**config.mk**
```make
export PLATFORM = ihp-sg13g2
export DESIGN_NAME = game_timer
export DESIGN_NICKNAME = d
export VERILOG_FILES = /design/src/rtl/game_timer.sv
export SDC_FILE = /design/constraint.sdc
export NUM_CORES = 1
export LEC_CHECK = 0
export BUFFER_PORTS_ARGS = -buffer_cell sg13g2_buf_4
export CORE_MARGIN = 22
export CORE_UTILIZATION = 60
export CTS_CLUSTER_SIZE = 8
export DETAILED_ROUTE_END_ITERATION = 6
export PLACE_DENSITY = 0.94
export SLEW_MARGIN = 10
export SYNTH_ARGS = -nofsm -noshare
export SYNTH_HDL_FRONTEND = slang
export SYNTH_SLANG_ARGS = --single-unit
```
**constraint.sdc**
```tcl
create_clock -name clk -period 2.7 [get_ports clk]
set_input_delay 0.135 -clock clk [delete_from_list [all_inputs] [get_ports clk]]
set_output_delay 0.135 -clock clk [all_outputs]
set_load 0.02 [all_outputs]
```
**src/rtl/game_timer.sv**
```systemverilog
// game_timer: per-difficulty countdown round timer with pause, restart, abort and expiry pulse.
// Define GAME_TIMER_WARN_EN to drive the low-time warn output; otherwise warn is tied low.
module game_timer #(
  parameter int TICK_DIV  = 50000000,
  parameter int CNT_W     = 7,
  parameter int LOAD_EASY = 30,
  parameter int LOAD_MED  = 60,
  parameter int LOAD_HARD = 90,
  parameter int WARN_SECS = 10
) (
  input  logic             clk,
  input  logic             reset,
  input  logic [1:0]       difficulty,
  input  logic             start,
  input  logic             pause,
  input  logic             abort,
  output logic [CNT_W-1:0] counter,
  output logic             running,
  output logic             expired,
  output logic             done,
  output logic             warn
);
  localparam int PW = TICK_DIV > 1 ? $clog2(TICK_DIV) : 1;
  localparam logic [PW-1:0] PMAX = PW'(TICK_DIV - 1);
  typedef enum logic [1:0] {IDLE, RUN, PAUSED, DONE} state_t;
  state_t state, state_n;
  logic [PW-1:0] pre, pre_n;
  logic [CNT_W-1:0] cnt_n, load;
  logic exp_n, go, tick;
  if (TICK_DIV < 1) begin : g_bad_div
    $error("game_timer: TICK_DIV must be >= 1");
  end
  if (LOAD_EASY < 1 || LOAD_EASY >= 2**CNT_W || LOAD_MED < 1 || LOAD_MED >= 2**CNT_W ||
      LOAD_HARD < 1 || LOAD_HARD >= 2**CNT_W) begin : g_bad_load
    $error("game_timer: LOAD_* must be in 1 .. 2**CNT_W-1");
  end
  if (WARN_SECS < 0) begin : g_bad_warn
    $error("game_timer: WARN_SECS must be >= 0");
  end
  always_comb begin
    load = difficulty == 2'd1 ? CNT_W'(LOAD_EASY) : difficulty == 2'd2 ? CNT_W'(LOAD_MED) : CNT_W'(LOAD_HARD);
    go = start && difficulty != 2'd0;
    tick = pre == PMAX;
    state_n = state;
    cnt_n = counter;
    pre_n = pre;
    exp_n = 1'b0;
    if (abort) begin
      state_n = IDLE;
      cnt_n = '0;
      pre_n = '0;
    end else if (go) begin
      state_n = RUN;
      cnt_n = load;
      pre_n = '0;
    end else if (state == RUN) begin
      // a tick coinciding with pause is dropped and the prescaler frozen
      if (pause) state_n = PAUSED;
      else begin
        pre_n = tick ? '0 : pre + 1'b1;
        if (tick) begin
          cnt_n = counter - 1'b1;
          state_n = counter == CNT_W'(1) ? DONE : RUN;
          exp_n = counter == CNT_W'(1);
        end
      end
    end else if (state == PAUSED && !pause) state_n = RUN;
  end
  always_ff @(posedge clk or posedge reset) begin
    if (reset) begin
      state <= IDLE;
      counter <= '0;
      pre <= '0;
      expired <= 1'b0;
      running <= 1'b0;
      done <= 1'b0;
    end else begin
      state <= state_n;
      counter <= cnt_n;
      pre <= pre_n;
      expired <= exp_n;
      running <= state_n == RUN;
      done <= state_n == DONE;
    end
  end
`ifdef GAME_TIMER_WARN_EN
  always_ff @(posedge clk or posedge reset) begin
    if (reset) warn <= 1'b0;
    else warn <= (state_n == RUN || state_n == PAUSED) && cnt_n != '0 && int'(cnt_n) <= WARN_SECS;
  end
`else
  assign warn = 1'b0;
`endif
endmodule

```
Word level (Yosys, flattened, before mapping)
Index checks and enable logic that the tools add are counted.

Register bits: 38. Input bits: 7. Output and inout port bits: 11. Word-level logic and storage cells: 49.

$add $sub $neg: 2. Equal/unequal tests: 9. Multiplexer cells: 24. Reductions and logical operators: 8.

Operators by type and width (number): 26-bit two-way mux (5); 7-bit two-way mux (7); 26-bit by 1-bit adder with 26-bit output, second input constant (1); 26-bit equality test, second input constant (1); 2-bit two-way mux (7); 7-bit by 1-bit equality test with 1-bit output, second input constant (1); 7-bit by 1-bit subtractor with 7-bit output, second input constant (1); 2-bit by 1-bit equality test with 1-bit output, second input constant (3); 2-bit equality test, second input constant (3); 3-bit nonzero test (2); 1-bit two-way mux (5); 3-bit by 1-bit != test with 1-bit output, second input constant (1); 3-bit AND reduction (1); 1-bit logical AND (2); 2-bit AND reduction (1); 2-bit nonzero test (1); 1-bit zero test (1).

Depth between registers and ports, before layout
Gate-level depths: netlist of the first run.

Depth after elaboration: 8. Gate-level depth with buffers: 8. Gate-level depth less buffers: 5.

Least setup slack after synthesis of the first run
No wires, ideal clock.

Path kind: register to register. Start: register pre[20]. End: register counter[3]. Setup time: 127 ps. Arrival: 1185 ps. Data required time: 2573 ps. Setup slack: 1388 ps. Stages on the path, launching flop included: 6. Buffers on the path: 0. Cells stage by stage: dfrbpq_1 > nand4_1 > or4_1 > nor4_2 > and4_1 > nor4_1.

Word-level cells in the longest chain between the ends: 3.

RTL lines: start: declaration (RTL line 27) `logic [PW-1:0] pre, pre_n;`; start signal: assignment (RTL line 80) `pre <= pre_n;`; 26-bit equality test (RTL line 43) `tick = pre == PMAX;`; 3-bit nonzero test (no source line); 3-bit AND reduction (no source line); end signal: assignment (RTL line 79) `counter <= cnt_n;`; end: declaration (RTL line 17) `output logic [CNT_W-1:0] counter,`.

No other way between the ends. A chain may end at the register's enable or synchronous reset.

Worst setup path in the final report of the first run
Start: register pre[20]. End: register pre[14].

Word-level cells in the longest chain between the ends: 6.

RTL lines: 26-bit equality test (RTL line 43); 26-bit two-way mux (RTL line 60) `pre_n = tick ? '0 : pre + 1'b1;`; 26-bit two-way mux (RTL line 58) `if (pause) state_n = PAUSED;`; 26-bit two-way mux (RTL line 56) `end else if (state == RUN) begin`; 26-bit two-way mux (RTL line 52) `end else if (go) begin`; 26-bit two-way mux (RTL line 48) `if (abort) begin`.

No other way between the ends. The select of a mux whose other input is x is not followed.

==> impl_metrics.json, run 1 <==
{
  "start_kind": "flip-flop",
  "stdcell_count": 301,
  "die_x_um": 127,
  "seq_area_um2": 1860,
  "ctsHoldBuffers": 0,
  "final_area_um2": 4520,
  "io_pins": 18,
  "rrSetupSlack_ps": 930,
  "cap_violations": 0,
  "dr.pass1.iters": 4,
  "synth.distinct_cells": 31,
  "post-dp-hpwl_um": 5680,
  "crit_path_end_kind": "flip-flop",
  "antenna_found_initial": 0,
  "min_path_type": "primary input to flip-flop",
  "num_rows": 21,
  "power_leakage_nw": 142,
  "fmax_mhz": 565,
  "core_um2": 6590,
  "cts.clk_slew.worst_paths_ps": 40,
  "start_util_pct": 62.9,
  "via_per_inst": 7.17,
  "wl_um": 7710,
  "reg2reg_depth": 7,
  "drv_fanout": 0,
  "numCtsBuffers": 9,
  "die_h_um": 127,
  "slew_violations": 0,
  "taps": 0,
  "power_density_nw_per_um2": 253,
  "post-cts-setup-buffers": 0,
  "wl_metal2_um": 3830,
  "required_ps": 2810,
  "insertion_delay_ps": 230,
  "htree_num_levels": 3,
  "first_global_vias": 2078,
  "synth.avg_cell_area_um2": 15.4,
  "topRoutingLayerUsed": "Metal5",
  "routedWlPerCell_um": 25.6,
  "metal3_length_um": 3310,
  "fill_cells": 366,
  "period_share_pct": 65.6,
  "grt_max_degree": 9,
  "cts_resized": 0,
  "fin_nets": 308,
  "critPathKind": "flip-flop to flip-flop",
  "worst_pin_slew_ps": 397,
  "dr_wl_metal4_um": 544,
  "drt_iter0_drc": 119,
  "maxSlewHeadroom_pct": 84.2,
  "setup_ws_ps": 930,
  "finalHoldViolCount": 0,
  "synth_flop_cell": "dfrbpq_1",
  "ys_warn_count": 1,
  "cts.sinks": 38,
  "worstPathArrival_ps": 1880,
  "place.gp.congestion": 0.497,
  "clock_path_buffers": 2,
  "ir_drop_uv": 1930,
  "synthCells": 269,
  "critPathMaxFanout": 8,
  "syn_to_final_growth_pct": 8.97,
  "grt_pass1_wl_um": 12600,
  "final_antenna_net_count": 0,
  "status": "finished, final reports clean",
  "rsz0062_at_grt": "false",
  "portBuffers": 16,
  "ys_ff_latch": 38,
  "fin_skew_ps": 6.90,
  "cts_tree": "built",
  "report.final.setup_viol": 0,
  "drc": 0,
  "numPlacedInstances": 290,
  "dieArea_um2": 16200,
  "syn_nets": 276,
  "multi_input_area_um2": 2070,
  "grt.overflow.total": 0,
  "cts_root_buf": "buf_4",
  "fin_tns_setup_ps": 0,
  "drive_gt1_share_pct": 9.63,
  "vias": 2157,
  "min_path_cells": 4,
  "dp_slack_ps": 981,
  "antenna_cells": 0,
  "grtUsageTotal_pct": 6.98,
  "whs_ps": 193,
  "placed_area_um2": 4380,
  "period_minus_slack_ps": 1770,
  "syn_area_um2": 4150,
  "seq_area_frac_synth_pct": 44.9
}
[cells in the mapped netlist, drive strengths merged, types with 4 or more instances]
| library cell | count | area share, % |
|---|---|---|
| dfrbpq | 38 | 45 |
| nor2 | 36 | 6.3 |
| nand4 | 24 | 6.3 |
| nand3 | 22 | 4.8 |
| nand2 | 17 | 3.0 |
| inv | 14 | 1.8 |
| nor4 | 14 | 4.5 |
| buf | 13 | 3.2 |
| nor3 | 10 | 2.2 |
| xor2 | 10 | 3.5 |
| and2 | 8 | 1.7 |
| and4 | 8 | 2.8 |
| o21ai | 8 | 1.7 |
| a21oi | 6 | 1.3 |
| a22oi | 6 | 1.6 |
| or4 | 6 | 2.1 |
| xnor2 | 6 | 2.1 |
| or2 | 5 | 1.1 |
| nand3b | 4 | 1.2 |
| nor2b | 4 | 0.87 |
[stage by stage]
step / power [W] / utilization, %
2_1_floorplan: 0.000859 / -
4_1_cts: 0.00115 / 68.6
3_5_place_dp: 0.000898 / 66.4
6_report: 0.00114 / 68.6
3_3_place_gp: 0.000894 / 66.4
5_1_grt: 0.00118 / 68.6
[worst paths after layout]
path / from / endpoint
max: pre[20] / pre[14]
min: abort / counter[2]
max reg2reg: pre[20] / pre[14]
min reg2reg: pre[25] / pre[25]
max in group asynchronous: reset / pre[25]
min in group asynchronous: reset / state[1]
[per-layer routing]
layer	vias to the layer above	global-route usage, %
Metal1	1061	-
Metal2	994	18.2
Metal3	99	10.5
Metal4	3	0.266
Metal5	-	0
[placed cells by master, fill, tap and decap left out, types with 6 or more instances in the layout]
cell,n
a21oi_1,6
a22oi_1,6
and2_1,8
and4_1,8
buf_1,18
buf_4,25
dfrbpq_1,38
inv_1,16
nand2_1,17
nand3_1,22
nand4_1,24
nor2_1,36
nor3_1,10
nor4_1,11
o21ai_1,8
or4_1,6
xnor2_1,6
xor2_1,10
[kinds of logic (layout without fill, tap and decap cells)]
group,count (synthesis),after routing,synth area share [%]
flops,38,38,44.9
simple gates,162,162,37.9
xor+xnor,16,16,5.60
compound gates,24,24,5.99
buf+inv,27,59,5.03
other cells,1,1,0.175
mux,1,1,0.437
[power by group]
group | switching, W | internal, W
combinational | 0.0000567 | 0.0000362
clock | 0.000129 | 0.000124
sequential | 0.0000145 | 0.000783
[area by class of cell]
cell class                 instances  area share [%]
timing repair buffer              34            8.03
clock buffer                       9            2.89
tie                                1           0.161
sequential                        38            41.2
inverter                          14            1.69
clock inverter                     2           0.241
multi-input combinational        203            45.8
[sequential cells by signal, summed over array words and instances (netlist names)]
| name | cells |
|---|---|
| counter | 7 |
| state | 2 |
| running | 1 |
| pre | 26 |
| expired | 1 |
| done | 1 |
[critical path, stage by stage (launching register included)]
cell      delay (ps)
dfrbpq_1         230
nand4_1          340
nor4_1           330
nand4_1          250
buf_1            170
buf_1            170
nand4_1           80
nand3_1           80
Note: power is estimated with default switching activity, not from simulation.
==> run 2: changes to the inputs <==
==> constraint.sdc (replaced) <==
create_clock -name clk -period 1.7 [get_ports clk]
set_input_delay 0.085 -clock clk [delete_from_list [all_inputs] [get_ports clk]]
set_output_delay 0.085 -clock clk [all_outputs]
set_load 0.02 [all_outputs]
==> run 2 against run 1 <==
Worst hold slack lost 120 ps. Total power grew 58%. Via count grew 0.42%. Design area grew 1.5%.
==> impl_metrics.json, run 2 (synthesis results as in run 1) <==
{
  "p_clk_share_pct": 21.6,
  "r2r_start": "pre[0]",
  "die_x_um": 127,
  "largest-register": "pre",
  "wl_metal2_um": 3790,
  "most-common-layout-cells": "38 x dfrbpq_1, 36 x nor2_1, 25 x buf_4",
  "power_frac_comb_pct": 8.3,
  "ir_drop_uv": 3020,
  "start_kind": "flip-flop",
  "grt_pass1_wl_um": 12300,
  "final_area_um2": 4590,
  "worst_pin_slew_ps": 419,
  "min_path_type": "primary input to async pin",
  "syn_to_final_growth_pct": 10.6,
  "reg2reg_to": "counter[3]",
  "period_minus_slack_ps": 1530,
  "routedWlPerCell_um": 24.3,
  "power_leakage_nw": 147,
  "maxSlewHeadroom_pct": 83.3,
  "place.gp.congestion": 0.513,
  "cell_internal_pwr_w": 0.00150,
  "crit_path_end_kind": "flip-flop",
  "power_density_nw_per_um2": 394,
  "cts.sinks": 38,
  "rsz0062_at_grt": "false",
  "core_um2": 6590,
  "grt_max_degree": 9,
  "taps": 0,
  "top_regs": "pre x26, counter x7, state x2",
  "status": "finished, final reports clean",
  "drt_iter0_drc": 192,
  "fin_skew_ps": 6.89,
  "final_antenna_net_count": 0,
  "critPathMaxFanout": 7,
  "antenna_found_initial": 0,
  "cap_violations": 0,
  "portBuffers": 16,
  "reg2reg_depth": 5,
  "cts.clk_slew.worst_paths_ps": 40,
  "seq_power_share_pct": 70.0,
  "clock_path_buffers": 2,
  "die_h_um": 127,
  "num_rows": 21,
  "netSwitchingFraction_pct": 17.0,
  "worst_path_max_delay_cell": "nor4_2",
  "numCtsBuffers": 9,
  "via_per_inst": 7.01,
  "post-cts-setup-buffers": 0,
  "rrSetupSlack_ps": 170,
  "required_ps": 1780,
  "final_core_util_pct": 69.6,
  "drv_fanout": 0,
  "critPathKind": "flip-flop to flip-flop",
  "insertion_delay_ps": 230,
  "io_pins": 18,
  "wl_um": 7500,
  "layout_commonest_cell": "dfrbpq_1",
  "largest_reg_flops": 26,
  "fmax_mhz": 653,
  "fin_nets": 316,
  "crit_path_cell_trace": "nand3_1, or4_1, nor4_2, nor3_1, nor4_1",
  "start_util_pct": 62.9,
  "worstPathArrival_ps": 1610,
  "post-dp-hpwl_um": 5810,
  "htree_num_levels": 3,
  "antenna_cells": 0,
  "grt.overflow.total": 0,
  "cts_resized": 0,
  "fin_tns_setup_ps": 0,
  "drc": 0,
  "cts_tree": "built",
  "switching_power_w": 0.000308,
  "ctsHoldBuffers": 0,
  "dr.pass1.iters": 4,
  "dr_wl_metal4_um": 438,
  "drive_gt1_share_pct": 9.71,
  "slew_violations": 0,
  "cts_root_buf": "buf_4",
  "vias": 2166,
  "dieArea_um2": 16200,
  "finalHoldViolCount": 0,
  "report.final.setup_viol": 0,
  "first_global_vias": 2039,
  "period_share_pct": 90.1,
  "placed_area_um2": 4430,
  "metal3_length_um": 3280,
  "grtUsageTotal_pct": 6.90,
  "worst_path_largest_cell_delay_ps": 330
}
run 2: worst max path at each step:
stage | start | to | slack (ps) | depth (start not counted)
floorplan | pre[20] | counter[3] | 390 | 5
global placement | pre[5] | counter[6] | 280 | 6
detailed placement | pre[0] | counter[6] | 240 | 5
CTS | pre[0] | counter[6] | 200 | 5
global route | pre[0] | counter[6] | 70 | 5
finish | pre[0] | counter[3] | 170 | 5
run 2: cell type report:
type | count | area (um2)
multi-input combinational | 203 | 2070
fill | 313 | 2000
sequential | 38 | 1860
timing repair buffer | 42 | 432
clock buffer | 9 | 131
inverter | 14 | 76.2
clock inverter | 2 | 10.9
tie | 1 | 7.26
run 2: worst max-delay path, delay by kind of cell, from the launching register on:
family / cells / cell delay [ps]
DFF: 1 / 220
and+or+nand+nor: 5 / 1170
run 2: power by group through the flow:
stage          clock network, W  registers, W   logic, W
2_1_floorplan                 0       0.00128  0.0000800
3_3_place_gp                  0       0.00128   0.000142
3_5_place_dp                  0       0.00128   0.000147
4_1_cts                0.000403       0.00127   0.000148
5_1_grt                0.000434       0.00127   0.000166
6_report               0.000391       0.00127   0.000151
run 2: metrics by stage:
stage / worst slack, ps / total power, W / std cells / hold WS, ps
2_1_floorplan: 388 / 0.00136 / 269 / 261
3_3_place_gp: 279 / 0.00142 / 297 / 238
3_5_place_dp: 238 / 0.00143 / 297 / 247
4_1_cts: 197 / 0.00182 / 308 / 5.29
5_1_grt: 71.8 / 0.00187 / 309 / 58.6
6_report: 169 / 0.00181 / 309 / 76.2
run 2: routing by layer:
layer	vias to the layer above	global-route usage, %	part of all wire (%)
Metal5	-	0	0
Metal4	0	0.177	5.8
Metal3	112	10.2	44
Metal2	970	18.2	51
Metal1	1084	-	-
==> run 3: changes to the inputs <==
--- a/config.mk
+++ b/config.mk
@@ -11,6 +11,7 @@
 export CTS_CLUSTER_SIZE = 8
 export DETAILED_ROUTE_END_ITERATION = 6
 export PLACE_DENSITY = 0.94
+export RECOVER_POWER = 100
 export SLEW_MARGIN = 10
 export SYNTH_ARGS = -nofsm -noshare
 export SYNTH_HDL_FRONTEND = slang
==> run 3 against run 2 <==
Combinational power decreased by 9%. Total power decreased by 0.91%. Die area unchanged. Sequential share of layout area increased by 0.73 points. Count of clock-buffer cells in the layout unchanged. Sequential power about the same. Via count increased by 1.2%. Clock skew about the same.
==> impl_metrics.json, run 3 (synthesis results as in run 1) <==
{
  "status": "finished, final reports clean",
  "htree_num_levels": 3,
  "switching_power_w": 0.000303,
  "post-cts-setup-buffers": 0,
  "p_clk_share_pct": 21.6,
  "wl_um": 7470,
  "whs_ps": 155,
  "grt.overflow.total": 0,
  "reg2reg_to": "counter[3]",
  "clock_path_buffers": 2,
  "drc": 0,
  "dr.pass1.iters": 4,
  "drv_fanout": 0,
  "crit_path_end_kind": "flip-flop",
  "ctsHoldBuffers": 0,
  "antenna_cells": 0,
  "seq_power_share_pct": 70.6,
  "core_um2": 6590,
  "cts.clk_slew.worst_paths_ps": 40,
  "min_from": "difficulty[0]",
  "grtUsageTotal_pct": 6.90,
  "ir_drop_uv": 2810,
  "insertion_delay_ps": 220,
  "totalPowerFinal_w": 0.00179,
  "most-common-layout-cells": "38 x dfrbpq_1, 36 x nor2_1, 36 x buf_1",
  "min_to": "counter[5]",
  "via_per_inst": 7.09,
  "multi_input_area_um2": 2070,
  "num_rows": 21,
  "finalHoldViolCount": 0,
  "period_minus_slack_ps": 1520,
  "final_core_util_pct": 68.4,
  "portBuffers": 16,
  "cts.sinks": 38,
  "drive_gt1_share_pct": 5.50,
  "cts_root_buf": "buf_4",
  "vias": 2191,
  "maxSlewHeadroom_pct": 83.3,
  "slew_violations": 0,
  "power_leakage_nw": 149,
  "seq_area_um2": 1860,
  "place.gp.congestion": 0.513,
  "largest_reg_flops": 26,
  "power_density_nw_per_um2": 398,
  "routedWlPerCell_um": 24.2,
  "period_share_pct": 89.7,
  "top_regs": "pre x26, counter x7, state x2",
  "final_antenna_net_count": 0,
  "drt_iter0_drc": 201,
  "start_kind": "flip-flop",
  "rsz0062_at_grt": "false",
  "layout_commonest_cell": "dfrbpq_1",
  "grt_max_degree": 9,
  "syn_to_final_growth_pct": 8.66,
  "cts_tree": "built",
  "worstPathArrival_ps": 1620,
  "required_ps": 1800,
  "cap_violations": 0,
  "fmax_mhz": 656,
  "grt_pass1_wl_um": 12300,
  "power_frac_comb_pct": 7.7,
  "report.final.setup_viol": 0,
  "critPathKind": "flip-flop to flip-flop",
  "rrSetupSlack_ps": 180,
  "taps": 0,
  "critPathMaxFanout": 7,
  "min_path_cells": 4,
  "cts_resized": 0,
  "dieArea_um2": 16200,
  "reg2reg_depth": 5,
  "largest-register": "pre",
  "die_h_um": 127,
  "min_path_type": "primary input to flip-flop",
  "start_util_pct": 62.9,
  "io_pins": 18,
  "post-dp-hpwl_um": 5810,
  "cell_internal_pwr_w": 0.00149,
  "first_global_vias": 2039,
  "netSwitchingFraction_pct": 16.9,
  "numCtsBuffers": 9,
  "r2r_start": "pre[0]",
  "fin_skew_ps": 6.69,
  "critical_path.startpoint": "pre[0]",
  "fin_tns_setup_ps": 0,
  "fin_nets": 316,
  "antenna_found_initial": 0,
  "die_x_um": 127,
  "fill_cells": 325,
  "worst_pin_slew_ps": 420
}
-- run 3: layer usage --
layer	track usage [%]	vias up	wire length, um	share of wire (%)
Metal5	0	-	17	0.23
Metal4	0.177	2	540	7.2
Metal3	10.2	112	3270	44
Metal2	18.2	993	3650	49
Metal1	-	1084	-	-
-- run 3: metrics by stage --
step	setup WS, ps	cells	instance area [um2]
after floorplan	388	269	4150
after global placement	279	297	4430
after detailed placement	238	297	4430
after CTS	197	308	4570
after global routing	71.8	309	4510
final	175	309	4510
-- run 3: how the worst max path moves through the flow --
stage / endpoint / slack (ps)
final: counter[3] / 180
after global routing: counter[6] / 70
after CTS: counter[6] / 200
after detailed placement: counter[6] / 240
after global placement: counter[6] / 280
after floorplan: counter[3] / 390
-- run 3: cell type report --
cell class	instances	area share, %
Sequential cell	38	41.3
Clock inverter	2	0.242
Multi-Input combinational cell	203	45.9
Inverter	14	1.69
Clock buffer	9	2.90
Timing Repair Buffer	42	7.77
Tie cell	1	0.161
-- run 3: critical path: stages (launching register included) --
cell and delay (ps):
dfrbpq_1 220, nand3_1 270, or4_1 300, nor4_2 330
and4_1 240, nor4_1 50
-- run 3: power by group through the flow --
stage	Combinational (W)	Clock, W	Sequential [W]
floorplan	0.0000800	0	0.00128
global placement	0.000142	0	0.00128
detailed placement	0.000147	0	0.00128
CTS	0.000148	0.000403	0.00127
global route	0.000153	0.000434	0.00127
finish	0.000138	0.000388	0.00127
